==> src/rtl/trap_sequencer_pkg.sv <==
// rtl/trap_sequencer_pkg.sv - trap_pkg: CSR addresses, mstatus fields, cause codes, sequencer states
package trap_pkg;

  localparam logic [11:0] CSR_MSTATUS = 12'h300;
  localparam logic [11:0] CSR_MIE     = 12'h304;
  localparam logic [11:0] CSR_MTVEC   = 12'h305;
  localparam logic [11:0] CSR_MEPC    = 12'h341;
  localparam logic [11:0] CSR_MCAUSE  = 12'h342;
  localparam logic [11:0] CSR_MTVAL   = 12'h343;

  localparam int MSTATUS_MIE    = 3;
  localparam int MSTATUS_MPIE   = 7;
  localparam int MSTATUS_MPP_LO = 11;
  localparam int MSTATUS_MPP_HI = 12;

  localparam logic [3:0] IRQ_CAUSE_TIMER = 4'd7;
  localparam logic [3:0] IRQ_CAUSE_EXT   = 4'd11;

  typedef enum logic [2:0] {
    IDLE, W_EPC, W_CAUSE, W_TVAL, W_STATUS, M_STATUS, REDIRECT
  } state_t;

  function automatic logic [31:0] trap_mstatus(input logic [31:0] s);
    logic [31:0] r;
    r = s;
    r[MSTATUS_MPIE] = s[MSTATUS_MIE];
    r[MSTATUS_MIE]  = 1'b0;
    r[MSTATUS_MPP_HI:MSTATUS_MPP_LO] = 2'b11;
    return r;
  endfunction

  function automatic logic [31:0] mret_mstatus(input logic [31:0] s);
    logic [31:0] r;
    r = s;
    r[MSTATUS_MIE]  = s[MSTATUS_MPIE];
    r[MSTATUS_MPIE] = 1'b1;
    r[MSTATUS_MPP_HI:MSTATUS_MPP_LO] = 2'b11;
    return r;
  endfunction

endpackage

==> src/rtl/trap_sequencer_if.sv <==
// rtl/trap_sequencer_if.sv - CSR write-port bundle shared by the pipeline side and the csr_handler side
interface trap_sequencer_if #(parameter int XLEN = 32);
  logic            wben;
  logic [11:0]     wbaddr;
  logic [XLEN-1:0] wbdata;

  modport master (output wben, output wbaddr, output wbdata);
  modport slave  (input  wben, input  wbaddr, input  wbdata);
endinterface

==> src/rtl/trap_sequencer_cause_sel.sv <==
// rtl/trap_sequencer_cause_sel.sv - trap_cause_sel: request priority and mcause encoding
import trap_pkg::*;

module trap_cause_sel (
  input  logic        exc_valid,
  input  logic [3:0]  exc_cause,
  input  logic        irq_ext,
  input  logic        irq_timer,
  input  logic        mret_valid,
  input  logic        mstatus_mie,
  input  logic        mie_meie,
  input  logic        mie_mtie,
  output logic        take,
  output logic        is_irq,
  output logic        is_mret,
  output logic [31:0] mcause
);

  logic ext_pend;
  logic tmr_pend;

  assign ext_pend = irq_ext   && mstatus_mie && mie_meie;
  assign tmr_pend = irq_timer && mstatus_mie && mie_mtie;

  always_comb begin
    take    = 1'b0;
    is_irq  = 1'b0;
    is_mret = 1'b0;
    mcause  = 32'h0;
    if (exc_valid) begin
      take   = 1'b1;
      mcause = {28'h0, exc_cause};
    end else if (ext_pend) begin
      take   = 1'b1;
      is_irq = 1'b1;
      mcause = {1'b1, 27'h0, IRQ_CAUSE_EXT};
    end else if (tmr_pend) begin
      take   = 1'b1;
      is_irq = 1'b1;
      mcause = {1'b1, 27'h0, IRQ_CAUSE_TIMER};
    end else if (mret_valid) begin
      take    = 1'b1;
      is_mret = 1'b1;
    end
  end

endmodule

==> src/rtl/trap_sequencer.sv <==
// rtl/trap_sequencer.sv - machine-mode trap/mret sequencer owning the csr_handler write port
import trap_pkg::*;

module trap_sequencer #(
  parameter int XLEN        = 32,
  parameter bit VECTORED_EN = 1'b1
) (
  input  logic        clk,
  input  logic        rst,
  input  logic        exc_valid,
  input  logic [3:0]  exc_cause,
  input  logic [31:0] exc_tval,
  input  logic [31:0] trap_pc,
  input  logic        irq_ext,
  input  logic        irq_timer,
  input  logic        mret_valid,
  input  logic [31:0] mstatus_i,
  input  logic [31:0] mie_i,
  input  logic [31:0] mtvec_i,
  input  logic [31:0] mepc_i,
  trap_sequencer_if.slave  pipe,
  trap_sequencer_if.master csr,
  output logic        stall,
  output logic        flush,
  output logic        redirect_valid,
  output logic [31:0] redirect_pc
);

  state_t      state, next_state;
  logic        hold, next_hold;
  logic [31:0] cause_q, tval_q, pc_q, status_q;
  logic        irq_q, mret_q;

  logic        take, is_irq, is_mret;
  logic [31:0] mcause;
  logic        latch;
  logic        nxt_wben, nxt_flush;
  logic [11:0] nxt_addr;
  logic [31:0] nxt_data;
  logic [31:0] status_live, tvec_base, target;
  logic        unused_mie_bits;

  assign unused_mie_bits = ^{mie_i[31:12], mie_i[10:8], mie_i[6:0]};

  trap_cause_sel u_cause_sel (
    .exc_valid   (exc_valid),
    .exc_cause   (exc_cause),
    .irq_ext     (irq_ext),
    .irq_timer   (irq_timer),
    .mret_valid  (mret_valid),
    .mstatus_mie (mstatus_i[MSTATUS_MIE]),
    .mie_meie    (mie_i[11]),
    .mie_mtie    (mie_i[7]),
    .take        (take),
    .is_irq      (is_irq),
    .is_mret     (is_mret),
    .mcause      (mcause)
  );

  assign status_live = is_mret ? mret_mstatus(mstatus_i) : trap_mstatus(mstatus_i);
  assign tvec_base   = {mtvec_i[31:2], 2'b00};

  always_comb begin
    target = tvec_base;
    if (mret_q)
      target = mepc_i & ~32'h3;
    else if (VECTORED_EN && irq_q && mtvec_i[1:0] == 2'b01)
      target = tvec_base + {26'h0, cause_q[3:0], 2'b00};
  end

  // Output registers carry the write for the next cycle. A pipeline write that
  // arrives with an accepted request owns the first slot; hold then replays the
  // first sequence state one cycle later so neither write is lost.
  always_comb begin
    next_state = state;
    next_hold  = 1'b0;
    latch      = 1'b0;
    nxt_flush  = 1'b0;
    nxt_wben   = 1'b0;
    nxt_addr   = 12'h0;
    nxt_data   = 32'h0;
    unique case (state)
      IDLE: begin
        if (pipe.wben) begin
          nxt_wben = 1'b1;
          nxt_addr = pipe.wbaddr;
          nxt_data = pipe.wbdata;
        end
        if (take) begin
          latch      = 1'b1;
          nxt_flush  = 1'b1;
          next_state = is_mret ? M_STATUS : W_EPC;
          next_hold  = pipe.wben;
          if (!pipe.wben) begin
            nxt_wben = 1'b1;
            nxt_addr = is_mret ? CSR_MSTATUS : CSR_MEPC;
            nxt_data = is_mret ? status_live : (trap_pc & ~32'h3);
          end
        end
      end
      W_EPC: begin
        nxt_wben = 1'b1;
        if (hold) begin
          nxt_addr = CSR_MEPC;
          nxt_data = pc_q & ~32'h3;
        end else begin
          next_state = W_CAUSE;
          nxt_addr   = CSR_MCAUSE;
          nxt_data   = cause_q;
        end
      end
      W_CAUSE: begin
        next_state = W_TVAL;
        nxt_wben   = 1'b1;
        nxt_addr   = CSR_MTVAL;
        nxt_data   = tval_q;
      end
      W_TVAL: begin
        next_state = W_STATUS;
        nxt_wben   = 1'b1;
        nxt_addr   = CSR_MSTATUS;
        nxt_data   = status_q;
      end
      W_STATUS: next_state = REDIRECT;
      M_STATUS: begin
        if (hold) begin
          nxt_wben = 1'b1;
          nxt_addr = CSR_MSTATUS;
          nxt_data = status_q;
        end else begin
          next_state = REDIRECT;
        end
      end
      REDIRECT: next_state = IDLE;
      default:  next_state = IDLE;
    endcase

    stall          = (state != IDLE);
    redirect_valid = (state == REDIRECT);
    redirect_pc    = redirect_valid ? target : 32'h0;
  end

  always_ff @(posedge clk or posedge rst) begin
    if (rst) begin
      state <= IDLE;
      hold  <= 1'b0;
    end else begin
      state <= next_state;
      hold  <= next_hold;
    end
  end

  always_ff @(posedge clk or posedge rst) begin
    if (rst) begin
      csr.wben   <= 1'b0;
      csr.wbaddr <= 12'h0;
      csr.wbdata <= 32'h0;
      flush      <= 1'b0;
      cause_q    <= 32'h0;
      tval_q     <= 32'h0;
      pc_q       <= 32'h0;
      status_q   <= 32'h0;
      irq_q      <= 1'b0;
      mret_q     <= 1'b0;
    end else begin
      csr.wben   <= nxt_wben;
      csr.wbaddr <= nxt_addr;
      csr.wbdata <= nxt_data;
      flush      <= nxt_flush;
      if (latch) begin
        cause_q  <= mcause;
        tval_q   <= is_irq ? 32'h0 : exc_tval;
        pc_q     <= trap_pc;
        status_q <= status_live;
        irq_q    <= is_irq;
        mret_q   <= is_mret;
      end
    end
  end

endmodule

==> src/flat_wrapper.sv <==
// flat-port wrapper written by rule: the top's interface ports become plain ports
module trap_sequencer_flat 
#(
  parameter int XLEN        = 32,
  parameter bit VECTORED_EN = 1'b1
)
  (clk, rst, exc_valid, exc_cause, exc_tval, trap_pc, irq_ext, irq_timer, mret_valid, mstatus_i, mie_i, mtvec_i, mepc_i, stall, flush, redirect_valid, redirect_pc, pipe_wben, pipe_wbaddr, pipe_wbdata, csr_wben, csr_wbaddr, csr_wbdata);
  trap_sequencer_if #(.XLEN(XLEN)) pipe_i ();
  trap_sequencer_if #(.XLEN(XLEN)) csr_i ();
  input  logic clk;
  input  logic rst;
  input  logic exc_valid;
  input  logic [3:0] exc_cause;
  input  logic [31:0] exc_tval;
  input  logic [31:0] trap_pc;
  input  logic irq_ext;
  input  logic irq_timer;
  input  logic mret_valid;
  input  logic [31:0] mstatus_i;
  input  logic [31:0] mie_i;
  input  logic [31:0] mtvec_i;
  input  logic [31:0] mepc_i;
  output logic stall;
  output logic flush;
  output logic redirect_valid;
  output logic [31:0] redirect_pc;
  input wire logic [$bits(pipe_i.wben)-1:0] pipe_wben;
  input wire logic [$bits(pipe_i.wbaddr)-1:0] pipe_wbaddr;
  input wire logic [$bits(pipe_i.wbdata)-1:0] pipe_wbdata;
  output wire logic [$bits(csr_i.wben)-1:0] csr_wben;
  output wire logic [$bits(csr_i.wbaddr)-1:0] csr_wbaddr;
  output wire logic [$bits(csr_i.wbdata)-1:0] csr_wbdata;
  assign pipe_i.wben = pipe_wben;
  assign pipe_i.wbaddr = pipe_wbaddr;
  assign pipe_i.wbdata = pipe_wbdata;
  assign csr_wben = csr_i.wben;
  assign csr_wbaddr = csr_i.wbaddr;
  assign csr_wbdata = csr_i.wbdata;
  trap_sequencer #(.XLEN(XLEN), .VECTORED_EN(VECTORED_EN)) u_core (.clk(clk), .rst(rst), .exc_valid(exc_valid), .exc_cause(exc_cause), .exc_tval(exc_tval), .trap_pc(trap_pc), .irq_ext(irq_ext), .irq_timer(irq_timer), .mret_valid(mret_valid), .mstatus_i(mstatus_i), .mie_i(mie_i), .mtvec_i(mtvec_i), .mepc_i(mepc_i), .pipe(pipe_i), .csr(csr_i), .stall(stall), .flush(flush), .redirect_valid(redirect_valid), .redirect_pc(redirect_pc));
endmodule
==> config.mk <==
export PLATFORM = ihp-sg13g2
export DESIGN_NAME = trap_sequencer_flat
export DESIGN_NICKNAME = d
export VERILOG_FILES = /design/src/rtl/trap_sequencer_pkg.sv /design/src/rtl/trap_sequencer_if.sv /design/src/rtl/trap_sequencer_cause_sel.sv /design/src/rtl/trap_sequencer.sv /design/src/flat_wrapper.sv
export SDC_FILE = /design/constraint.sdc
export NUM_CORES = 1
export LEC_CHECK = 0
export ABC_AREA = 1
export BUFFER_PORTS_ARGS = -buffer_cell sg13g2_buf_1
export CORE_MARGIN = 30
export CORE_UTILIZATION = 30
export DETAILED_ROUTE_END_ITERATION = 8
export PLACE_DENSITY = 0.49
export SYNTH_ARGS = -nofsm -noshare
export SYNTH_HDL_FRONTEND = slang
export SYNTH_HIERARCHICAL = 1
export SYNTH_SLANG_ARGS = --single-unit
==> constraint.sdc <==
create_clock -name clk -period 12.6 [get_ports clk]
set_clock_uncertainty 0.1 [all_clocks]
set_input_delay 2.52 -clock clk [delete_from_list [all_inputs] [get_ports clk]]
set_output_delay 2.52 -clock clk [all_outputs]
set_load 0.01 [all_outputs]
==> out/qor.yml, run 1 <==
dr.pass1.iters: 4
grt_pass1_vias: 8374
arrival_ps: 5010
io_pins: 327
synthFlopType: "dfrbpq_1"
final_area_sq_mm: 0.0196
critPathMaxFanout: 7
avgRoutedWirePerCell_um: 36.1
die_area_sq_mm: 0.0834
drv_cap: 0
chipHeight_um: 289
clock-sinks: 177
final_antenna_net_count: 0
drv_slew: 0
path_clk_slew_ps: 30
wl_metal2_um: 22900
cts_hold_buf: 0
fillers: 3313
dpl_cell_area_sq_mm: 0.0181
period_minus_slack_ps: 7630
core-area_sq_mm: 0.0517
ys_seq_area_share_pct: 55.3
metal4_length_um: 503
drtIter0Drc: 317
routed.top_layer: "Metal4"
hpwl_um: 38500
worst_pin_slew_ps: 583
whs_ps: 185
setup_viol: 0
power_density_mw_per_mm2: 118
antenna_cells: 0
root_buffer: "buf_8"
fmax_mhz: 131
cts_tree: "built"
fin_crit_sh_pct: 60.6
drc: 0
dr_wl_metal3_um: 23700
violations: "max-fanout violations"
grt_max_degree: 17
multi_input_area_sq_mm: 0.00592
stdcell_count: 1308
initial_core_util_pct: 30.3
status: "complete, but fails checks"
die_x_um: 289
yosys_warnings: 5
track_usage_pct: 7.28
cts.path.max_buffers: 3
portBuffers: 288
start_kind: "input port"
mostFrequentLayoutCells: "buf_1 (381), dfrbpq_1 (177), nand2_1 (114)"
nNetsFinal: 1542
dp.cells: 1244
layout_commonest_cell: "buf_1"
syn_area_per_cell_sq_um: 17.1
h-tree-depth: 5
cts_setup_buffers: 0
path_class: "in2out"
peakVddDrop_mv: 2.28
leakage_nw: 2100
netlist_area_sq_mm: 0.0157
required_ps: 9980
rsz0062_at_grt: "no"
finalPower_mw: 2.33
pre_cts_ws_ps: 4970
clk_latency_ps: 370
n_tap_cell: 0
vias: 7578
hold_violations: 0
grt_pass1_wl_um: 67300
layout-drive-gt1-share_pct: 4.97
area.growth.synth_to_final_pct: 25.2
rows: 60
ys_types: 27
grt_antenna_before_repair: 0
end_kind: "output pin"
netlist_instances: 917
gr-total-overflow: 0
cts_resized: 0
numCtsBuffers: 49
fin_tns_setup_ps: 0
drt_wl_total_um: 47200
drv_fanout: 1
min_path_type: "reg2reg"
final_core_util_pct: 38.0
ys_seq_elements: 177
regArea_sq_mm: 0.00867
relSlewSlack_pct: 76.7
routed_via_density: 5.79
place_congestion: 0.609
fin_ws_ps: 4970
## critical path, cell delays in order
cell and delay (ps):
buf_1 50, nand3b_1 290, a21oi_2 150, nand4_1 250, nor3_2 150, nand3_1 200, nor3_2 140, nand3_1 210
nor3_2 160, nand3_1 200, nor2_1 100, nand2b_1 70, nor2_1 120, nand3_1 110, nor2b_2 110, nor2b_1 60
buf_1 120
## Yosys cell counts, drive strengths merged, types with 6 or more instances
library cell | instances | share of area, %
nand2b | 14 | 0.81
a21oi | 47 | 2.8
nor2 | 47 | 2.2
inv | 90 | 3.2
a22oi | 83 | 5.7
nor2b | 12 | 0.76
nand2 | 121 | 5.8
nand4 | 31 | 2.2
mux2 | 80 | 9.3
nor3 | 27 | 1.7
nand3 | 18 | 1.0
dfrbpq | 177 | 55
buf | 81 | 3.8
o21ai | 71 | 4.1
xnor2 | 6 | 0.56
## area by class of cell
class / count / share of cell area [%]
Multi-Input combinational cell: 567 / 30.1
Tie cell: 29 / 1.07
Clock buffer: 49 / 7.66
Timing Repair Buffer: 381 / 14.1
Clock inverter: 15 / 0.416
Sequential cell: 177 / 44.1
Inverter: 90 / 2.52
## cell families (layout without fill, tap and decap cells)
kind of cell / after synthesis / in the layout / synth area share [%]
buffers and inverters: 171 / 535 / 6.95
and+or+nand+nor: 272 / 272 / 14.6
AOI/OAI and AO/OA: 206 / 206 / 13.0
muxes: 80 / 80 / 9.25
DFF: 177 / 177 / 55.3
other: 2 / 29 / 0.0925
xor gates and xnor gates: 9 / 9 / 0.833
## per-layer routing
layer	vias up	global-route usage (%)
Metal1	3998	-
Metal2	3532	16.1
Metal3	48	13.3
Metal4	0	0
Metal5	-	0
## flip-flops by register name, indices dropped and copies added (netlist names)
register and flops:
u_core/cause_q 32, u_core/csr.wbdata 32, u_core/tval_q 32, u_core/status_q 31, u_core/pc_q 30, u_core/csr.wbaddr 12, u_core/state 3, u_core/csr.wben 1
u_core/flush 1, u_core/hold 1, u_core/irq_q 1, u_core/mret_q 1
## worst paths after layout
check	start	cells after the start	slack [ps]	end
setup reg to reg	u_core/state[2]	10	9780	u_core/csr.wbdata[27]
setup / recovery	mtvec_i[1]	17	4970	redirect_pc[31]
min in group asynchronous	rst	2	2380	u_core/status_q[29]
hold / removal	u_core/status_q[12]	1	190	u_core/status_q[12]
max in group asynchronous	rst	7	8750	u_core/tval_q[0]
hold reg to reg	u_core/status_q[12]	1	190	u_core/status_q[12]
## power by group
part           switching [mW]  internal [mW]
sequential             0.0766           1.13
combinational           0.303          0.244
clock                   0.192          0.380
Power figures use the tool's default switching activity.
==> run 2, diff against run 1 <==
--- a/config.mk
+++ b/config.mk
@@ -5,12 +5,12 @@
 export SDC_FILE = /design/constraint.sdc
 export NUM_CORES = 1
 export LEC_CHECK = 0
-export ABC_AREA = 1
+export ABC_AREA = 0
 export BUFFER_PORTS_ARGS = -buffer_cell sg13g2_buf_1
 export CORE_MARGIN = 30
 export CORE_UTILIZATION = 30
 export DETAILED_ROUTE_END_ITERATION = 8
-export PLACE_DENSITY = 0.49
+export PLACE_DENSITY = 0.5
 export SYNTH_ARGS = -nofsm -noshare
 export SYNTH_HDL_FRONTEND = slang
 export SYNTH_HIERARCHICAL = 1
==> constraint.sdc (replaced) <==
create_clock -name clk -period 7 [get_ports clk]
set_clock_uncertainty 0.1 [all_clocks]
set_input_delay 1.4 -clock clk [delete_from_list [all_inputs] [get_ports clk]]
set_output_delay 1.4 -clock clk [all_outputs]
set_load 0.01 [all_outputs]
==> run 2 against run 1 <==
The flow still finishes with violations (max-fanout violations); worst setup slack got worse by 2400 ps; sequential power rose by 81%; highest routed layer unchanged; sequential share of layout area fell by 2.8 points; largest cell class unchanged; final area rose by 6.7%.
==> out/qor.yml, run 2 <==
fin_ws_ps: 2600  # was 4970 ps
rsz0062_at_grt: "no"  # unchanged
path_clk_slew_ps: 30  # about the same
path_class: "in2out"  # unchanged
yosys_warnings: 5  # unchanged
stdcell_count: 1372  # was 1308
grt_pass1_wl_um: 68300  # was 67300 um
clock-sinks: 177  # unchanged
synth_most_common_cell: "dfrbpq_1"  # unchanged
die_x_um: 299  # was 289 um
synth_area_leaders: "dfrbpq_1 (50%), mux2_1 (12%), nand2_1 (6.0%), o21ai_1 (4.0%), buf_1 (3.2%)"  # was dfrbpq_1 (55%), mux2_1 (9.3%), a22oi_1 (5.7%), nand2_1 (5.3%), o21ai_1 (4.1%)
clk_latency_ps: 370  # about the same
drc: 0  # unchanged
min_path_type: "reg2reg"  # unchanged
end_kind: "output pin"  # unchanged
initial_core_util_pct: 30.2  # was 30.3%
core-area_sq_mm: 0.0569  # was 0.0517 sq mm
vias: 8118  # was 7578
synth_xor_area_share_pct: 0.338  # was 0.833%
place_congestion: 0.561  # was 0.609
pre_cts_ws_ps: 2600  # was 4970 ps
rr_startpoint: "u_core/state[0]"  # was u_core/state[2]
cts_hold_buf: 0  # unchanged
rows: 63  # was 60
drtIter0Drc: 467  # was 317
io_pins: 327  # unchanged
setup_viol: 0  # unchanged
final_antenna_net_count: 0  # unchanged
cts_tree: "built"  # unchanged
ys_seq_elements: 177  # unchanged
layout_commonest_cell: "buf_1"  # unchanged
period_minus_slack_ps: 4400
ys_types: 36  # was 27
metal2_usage_pct: 15.5  # was 16.1%
numCtsBuffers: 49  # unchanged
gr-total-overflow: 0  # unchanged
peakVddDrop_mv: 3.00  # was 2.28 mV
top_regs: "u_core/cause_q: 32 flops, u_core/csr.wbdata: 32 flops, u_core/tval_q: 32 flops"  # unchanged
grt_pass1_vias: 8900  # was 8374
portBuffers: 288  # unchanged
critPathLaunch: "mtvec_i[6]"  # was mtvec_i[1]
path_cells: "buf_1 -> and4_1 -> nand4_1 -> buf_1 -> nor2_1 -> a21oi_1 -> nor3_1 -> buf_1"  # was buf_1 -> nand3b_1 -> a21oi_2 -> nand4_1 -> nor3_2 -> nand3_1 -> nor3_2 -> nand3_1 -> nor3_2 -> nand3_1 -> nor2_1 -> nand2b_1 -> nor2_1 -> nand3_1 -> nor2b_2 -> nor2b_1 -> buf_1
violations: "max-fanout violations"  # unchanged
relSlewSlack_pct: 58.4  # was 76.7%
routed_via_density: 5.92  # was 5.79
cts_setup_buffers: 0  # unchanged
fmax_mhz: 227
synth_comb_area_leader: "simple AND/OR/NAND/NOR gates"  # unchanged
worst_path_max_delay_cell: "nand4_1"  # was nand3b_1
dp.cells: 1308  # was 1244
rrSetupSlack_ps: 4750  # was 9780 ps
cts.path.max_buffers: 3  # unchanged
power_density_mw_per_mm2: 204  # was 118 mW/mm^2
hpwl_um: 38500  # about the same
whs_ps: 183  # was 185 ps
root_buffer: "buf_8"  # unchanged
ys_seq_area_share_pct: 50.5  # was 55.3%
synthFlopType: "dfrbpq_1"  # unchanged
drt_wl_total_um: 47400  # was 47200 um
required_ps: 5500  # was 9980 ps
critPathMaxFanout: 8  # was 7
slowest_delay_ps: 450  # was 290 ps
synth_largest_area_cell: "dfrbpq_1"  # unchanged
arrival_ps: 2900  # was 5010 ps
worst_pin_slew_ps: 1040  # was 583 ps
drv_slew: 0  # unchanged
h-tree-depth: 5  # unchanged
chipHeight_um: 299  # was 289 um
start_kind: "input port"  # unchanged
netlist_area_sq_mm: 0.0172  # was 0.0157 sq mm
cts_resized: 0  # unchanged
antenna_cells: 0  # unchanged
avgRoutedWirePerCell_um: 34.5  # was 36.1 um
gr-usage-metal4_pct: 0  # unchanged
layout-drive-gt1-share_pct: 4.52  # was 4.97%
die_area_sq_mm: 0.0896  # was 0.0834 sq mm
area.growth.synth_to_final_pct: 22.0  # was 25.2%
drv_cap: 0  # unchanged
track_usage_pct: 6.77  # was 7.28%
dr.pass1.iters: 4  # unchanged
n_tap_cell: 0  # unchanged
hold_start: "u_core/tval_q[3]"  # was u_core/status_q[12]
grt_antenna_before_repair: 0  # unchanged
fin_tns_setup_ps: 0  # unchanged
synth.area.mux_share_pct: 12.4  # was 9.25%
cpMostUsedCell: "buf_1"  # was nand3_1
mostFrequentLayoutCells: "buf_1 (403), dfrbpq_1 (177), nand2_1 (143)"  # was buf_1 (381), dfrbpq_1 (177), nand2_1 (114)
fin_crit_sh_pct: 62.9
synth-compound-area-share_pct: 9.81  # was 13.0%
netlist_instances: 986  # was 917
grt_max_degree: 17  # unchanged
status: "complete, but fails checks"  # unchanged
drv_fanout: 1  # unchanged
synthSimpleGateAreaFrac_pct: 20.7  # was 14.6%
grt.busiest_layer: "Metal2"  # unchanged
synthDominantCellAreaShare_pct: 50.5  # was 55.3%
netlist_top_cells_count: "dfrbpq_1 (177), nand2_1 (143), mux2_1 (117)"  # was dfrbpq_1 (177), nand2_1 (114), inv_1 (89)
hold_violations: 0  # unchanged
nNetsFinal: 1606  # was 1542
metal3_usage_pct: 11.9  # was 13.3%
leakage_nw: 2350  # was 2100 nW
syn_area_per_cell_sq_um: 17.4  # was 17.1 sq um
## run 2: critical path, delay by kind of cell
kind	cells	cell delay (ps)
compound gates	1	90
simple gates	4	910
buf+inv	3	500
## run 2: path summary, 6_finish.rpt
check,endpoint,cells after the start
setup / recovery,redirect_pc[18],8
hold / removal,u_core/tval_q[3],2
setup reg to reg,u_core/csr.wbdata[29],7
hold reg to reg,u_core/tval_q[3],2
max in group asynchronous,u_core/csr.wbdata[27],7
min in group asynchronous,u_core/tval_q[16],2
## run 2: cell families (layout without fill, tap and decap cells)
logic type	after synthesis	after routing
AOI/OAI and AO/OA	162	162
xor gates and xnor gates	4	4
buffers and inverters	133	492
DFF	177	177
muxes	117	117
other	2	29
and+or+nand+nor	391	391
## run 2: cell type report
class                      count  area [sq um]
timing repair buffer         403          2920
multi-input combinational    674          7430
tie                           29           210
clock inverter                15          81.6
inverter                      25           140
sequential                   177          8670
fill                        3674         36000
clock buffer                  49          1500
## run 2: layer usage
| metal | up-vias | routed length (um) |
|---|---|---|
| Metal5 | - | 0 |
| Metal4 | 0 | 326 |
| Metal3 | 57 | 22900 |
| Metal1 | 4293 | - |
| Metal2 | 3768 | 24200 |
## run 2: metrics by stage
stage               cell area (sq um)  total power [mW]  utilization [%]
global placement                19400              3.26             34.0
global route                    21000              4.49             36.8
finish                          21000              4.27             36.8
CTS                             21000              4.31             36.8
floorplan                       17400              2.93                -
detailed placement              19400              3.27             34.0
## run 2: power by group
| part | total [mW] | internal (mW) | switching (mW) |
|---|---|---|---|
| registers | 2.17 | 2.02 | 0.143 |
| logic | 1.07 | 0.527 | 0.547 |
| clock network | 1.03 | 0.685 | 0.341 |
==> run 3, diff against run 2 <==
--- a/config.mk
+++ b/config.mk
@@ -10,7 +10,7 @@
 export CORE_MARGIN = 30
 export CORE_UTILIZATION = 30
 export DETAILED_ROUTE_END_ITERATION = 8
-export PLACE_DENSITY = 0.5
+export PLACE_DENSITY = 0.48
 export SYNTH_ARGS = -nofsm -noshare
 export SYNTH_HDL_FRONTEND = slang
 export SYNTH_HIERARCHICAL = 1
==> constraint.sdc (replaced) <==
create_clock -name clk -period 4.6 [get_ports clk]
set_clock_uncertainty 0.1 [all_clocks]
set_input_delay 0.92 -clock clk [delete_from_list [all_inputs] [get_ports clk]]
set_output_delay 0.92 -clock clk [all_outputs]
set_load 0.01 [all_outputs]
==> run 3 against run 2 <==
Critical endpoint is now redirect_pc[28]; final area grew 0.19%; first-iteration DRC count shrank 26%; count of clock-buffer cells in the layout is the same; global-route usage grew 0.21 points; sequential power grew 52%; critical path depth is the same; final cell count grew 0.36%; total power grew 53%; sequential share of layout area shrank 0.079 points; non-clock buffer count grew 5; clock power grew 53%; worst setup slack lost 1300 ps; the run still ends with max-fanout violations unresolved.
==> out/qor.yml, run 3 (synthesized netlist as in run 2, its figures left out) <==
fmax_mhz: 303
h-tree-depth: 5  # unchanged
hpwl_um: 39100  # was 38500 um
layout-drive-gt1-share_pct: 4.65  # was 4.52%
whs_ps: 183  # about the same
dr_wl_metal3_um: 23400  # was 22900 um
layout_commonest_cell: "buf_1"  # unchanged
min_path_type: "reg2reg"  # unchanged
track_usage_pct: 6.98  # was 6.77%
rr_startpoint: "u_core/state[0]"  # unchanged
avgRoutedWirePerCell_um: 35.3  # was 34.5 um
n_tap_cell: 0  # unchanged
nNetsFinal: 1611  # was 1606
numCtsBuffers: 49  # unchanged
fin_tns_setup_ps: 0  # unchanged
wl_metal2_um: 24700  # was 24200 um
vias: 8206  # was 8118
start_kind: "input port"  # unchanged
final_antenna_net_count: 0  # unchanged
gr-total-overflow: 0  # unchanged
hold_violations: 0  # unchanged
cts.path.max_buffers: 3  # unchanged
place_congestion: 0.564  # was 0.561
crit_family: "simple AND/OR/NAND/NOR gates"  # unchanged
grt_pass1_wl_um: 69900  # was 68300 um
arrival_ps: 2280  # was 2900 ps
path_clk_slew_ps: 30  # about the same
cts_hold_buf: 0  # unchanged
dr.pass1.iters: 4  # unchanged
cpMostUsedCell: "buf_1"  # unchanged
fillers: 3691  # was 3674
r2r-end: "u_core/csr.wbdata[18]"  # was u_core/csr.wbdata[29]
crit_buf_inv: 3  # unchanged
violations: "max-fanout violations"  # unchanged
drv_cap: 0  # unchanged
chipHeight_um: 299  # unchanged
root_buffer: "buf_8"  # unchanged
top_regs: "u_core/cause_q: 32 flops, u_core/csr.wbdata: 32 flops, u_core/tval_q: 32 flops"  # unchanged
dpl_cell_area_sq_mm: 0.0194  # about the same
finalPower_mw: 6.53  # was 4.27 mW
mostFrequentLayoutCells: "buf_1 (406), dfrbpq_1 (177), nand2_1 (143)"  # was buf_1 (403), dfrbpq_1 (177), nand2_1 (143)
worst_pin_slew_ps: 562  # was 1040 ps
grt_max_degree: 17  # unchanged
end_kind: "output pin"  # unchanged
relSlewSlack_pct: 77.6  # was 58.4%
grt_pass1_vias: 8882  # was 8900
dp.cells: 1313  # was 1308
critPathMaxFanout: 6  # was 8
die_area_sq_mm: 0.0896  # unchanged
whs_path_depth: 2  # unchanged
rrSetupSlack_ps: 2710  # was 4750 ps
drc: 0  # unchanged
slowest_delay_ps: 310  # was 450 ps
rsz0062_at_grt: "no"  # unchanged
cts_resized: 0  # unchanged
drv_slew: 0  # unchanged
path_class: "in2out"  # unchanged
hold_start: "u_core/tval_q[18]"  # was u_core/tval_q[3]
final_area_sq_mm: 0.0210  # about the same
drtIter0Drc: 347  # was 467
path_cells: "buf_1 -> and4_1 -> nand4_1 -> buf_1 -> nor3_1 -> and4_1 -> nor3_1 -> buf_1"  # was buf_1 -> and4_1 -> nand4_1 -> buf_1 -> nor2_1 -> a21oi_1 -> nor3_1 -> buf_1
status: "complete, but fails checks"  # unchanged
period_minus_slack_ps: 3300
required_ps: 3580  # was 5500 ps
stdcell_count: 1377  # was 1372
peakVddDrop_mv: 6.14  # was 3.00 mV
cts_tree: "built"  # unchanged
clock-sinks: 177  # unchanged
drt_wl_total_um: 48600  # was 47400 um
worstRegToRegCells: 7  # unchanged
grt_antenna_before_repair: 0  # unchanged
fin_crit_sh_pct: 71.7
initial_core_util_pct: 30.2  # unchanged
portBuffers: 288  # unchanged
routed_via_density: 5.96  # was 5.92
setup_viol: 0  # unchanged
die_x_um: 299  # unchanged
leakage_nw: 2350  # about the same
antenna_cells: 0  # unchanged
final_core_util_pct: 36.9  # was 36.8%
pre_cts_ws_ps: 1270  # was 2600 ps
metal4_length_um: 561  # was 326 um
clk_latency_ps: 370  # about the same
io_pins: 327  # unchanged
area.growth.synth_to_final_pct: 22.2  # was 22.0%
cts_setup_buffers: 0  # unchanged
core-area_sq_mm: 0.0569  # unchanged
fin_ws_ps: 1300  # was 2600 ps
power_density_mw_per_mm2: 311  # was 204 mW/mm^2
rows: 63  # unchanged
drv_fanout: 1  # unchanged
worst_path_max_delay_cell: "nand4_1"  # unchanged
holdPathEnd: "u_core/tval_q[18]"  # was u_core/tval_q[3]
[run 3: worst max-delay path by stage]
| stage | start | end | cells past startpoint |
|---|---|---|---|
| after global routing | mtvec_i[6] | redirect_pc[29] | 8 |
| after floorplan | rst | u_core/cause_q[0] | 1 |
| after detailed placement | mtvec_i[6] | redirect_pc[30] | 8 |
| after CTS | mtvec_i[6] | redirect_pc[30] | 8 |
| final | mtvec_i[6] | redirect_pc[28] | 8 |
| after global placement | mtvec_i[6] | redirect_pc[27] | 8 |
[run 3: layout make-up]
class,instances,area [sq um],share of cell area (%)
clock inverters,15,81.6,0.389
repair buffers,408,2960,14.1
flip-flops and latches,177,8670,41.3
multi-input cells,674,7430,35.4
inverters,25,140,0.665
tie cells,29,210,1.00
clock buffers,49,1500,7.16
[run 3: routing by layer]
layer	track usage [%]	share of wire [%]	vias up
Metal3	12.1	48	85
Metal2	16.2	51	3818
Metal5	0	0	-
Metal4	0	1.2	0
Metal1	-	-	4303
[run 3: worst register-to-register path: cells and delay by family (launching register included)]
family / cells / stage delay, ps
DFF: 1 / 240
and+or+nand+nor: 5 / 820
buffers and inverters: 2 / 620
[run 3: report_power, final]
group          internal [mW]  switching (mW)  total [mW]
clock                   1.04           0.536        1.58
sequential              3.08           0.217        3.30
combinational          0.805           0.850        1.66
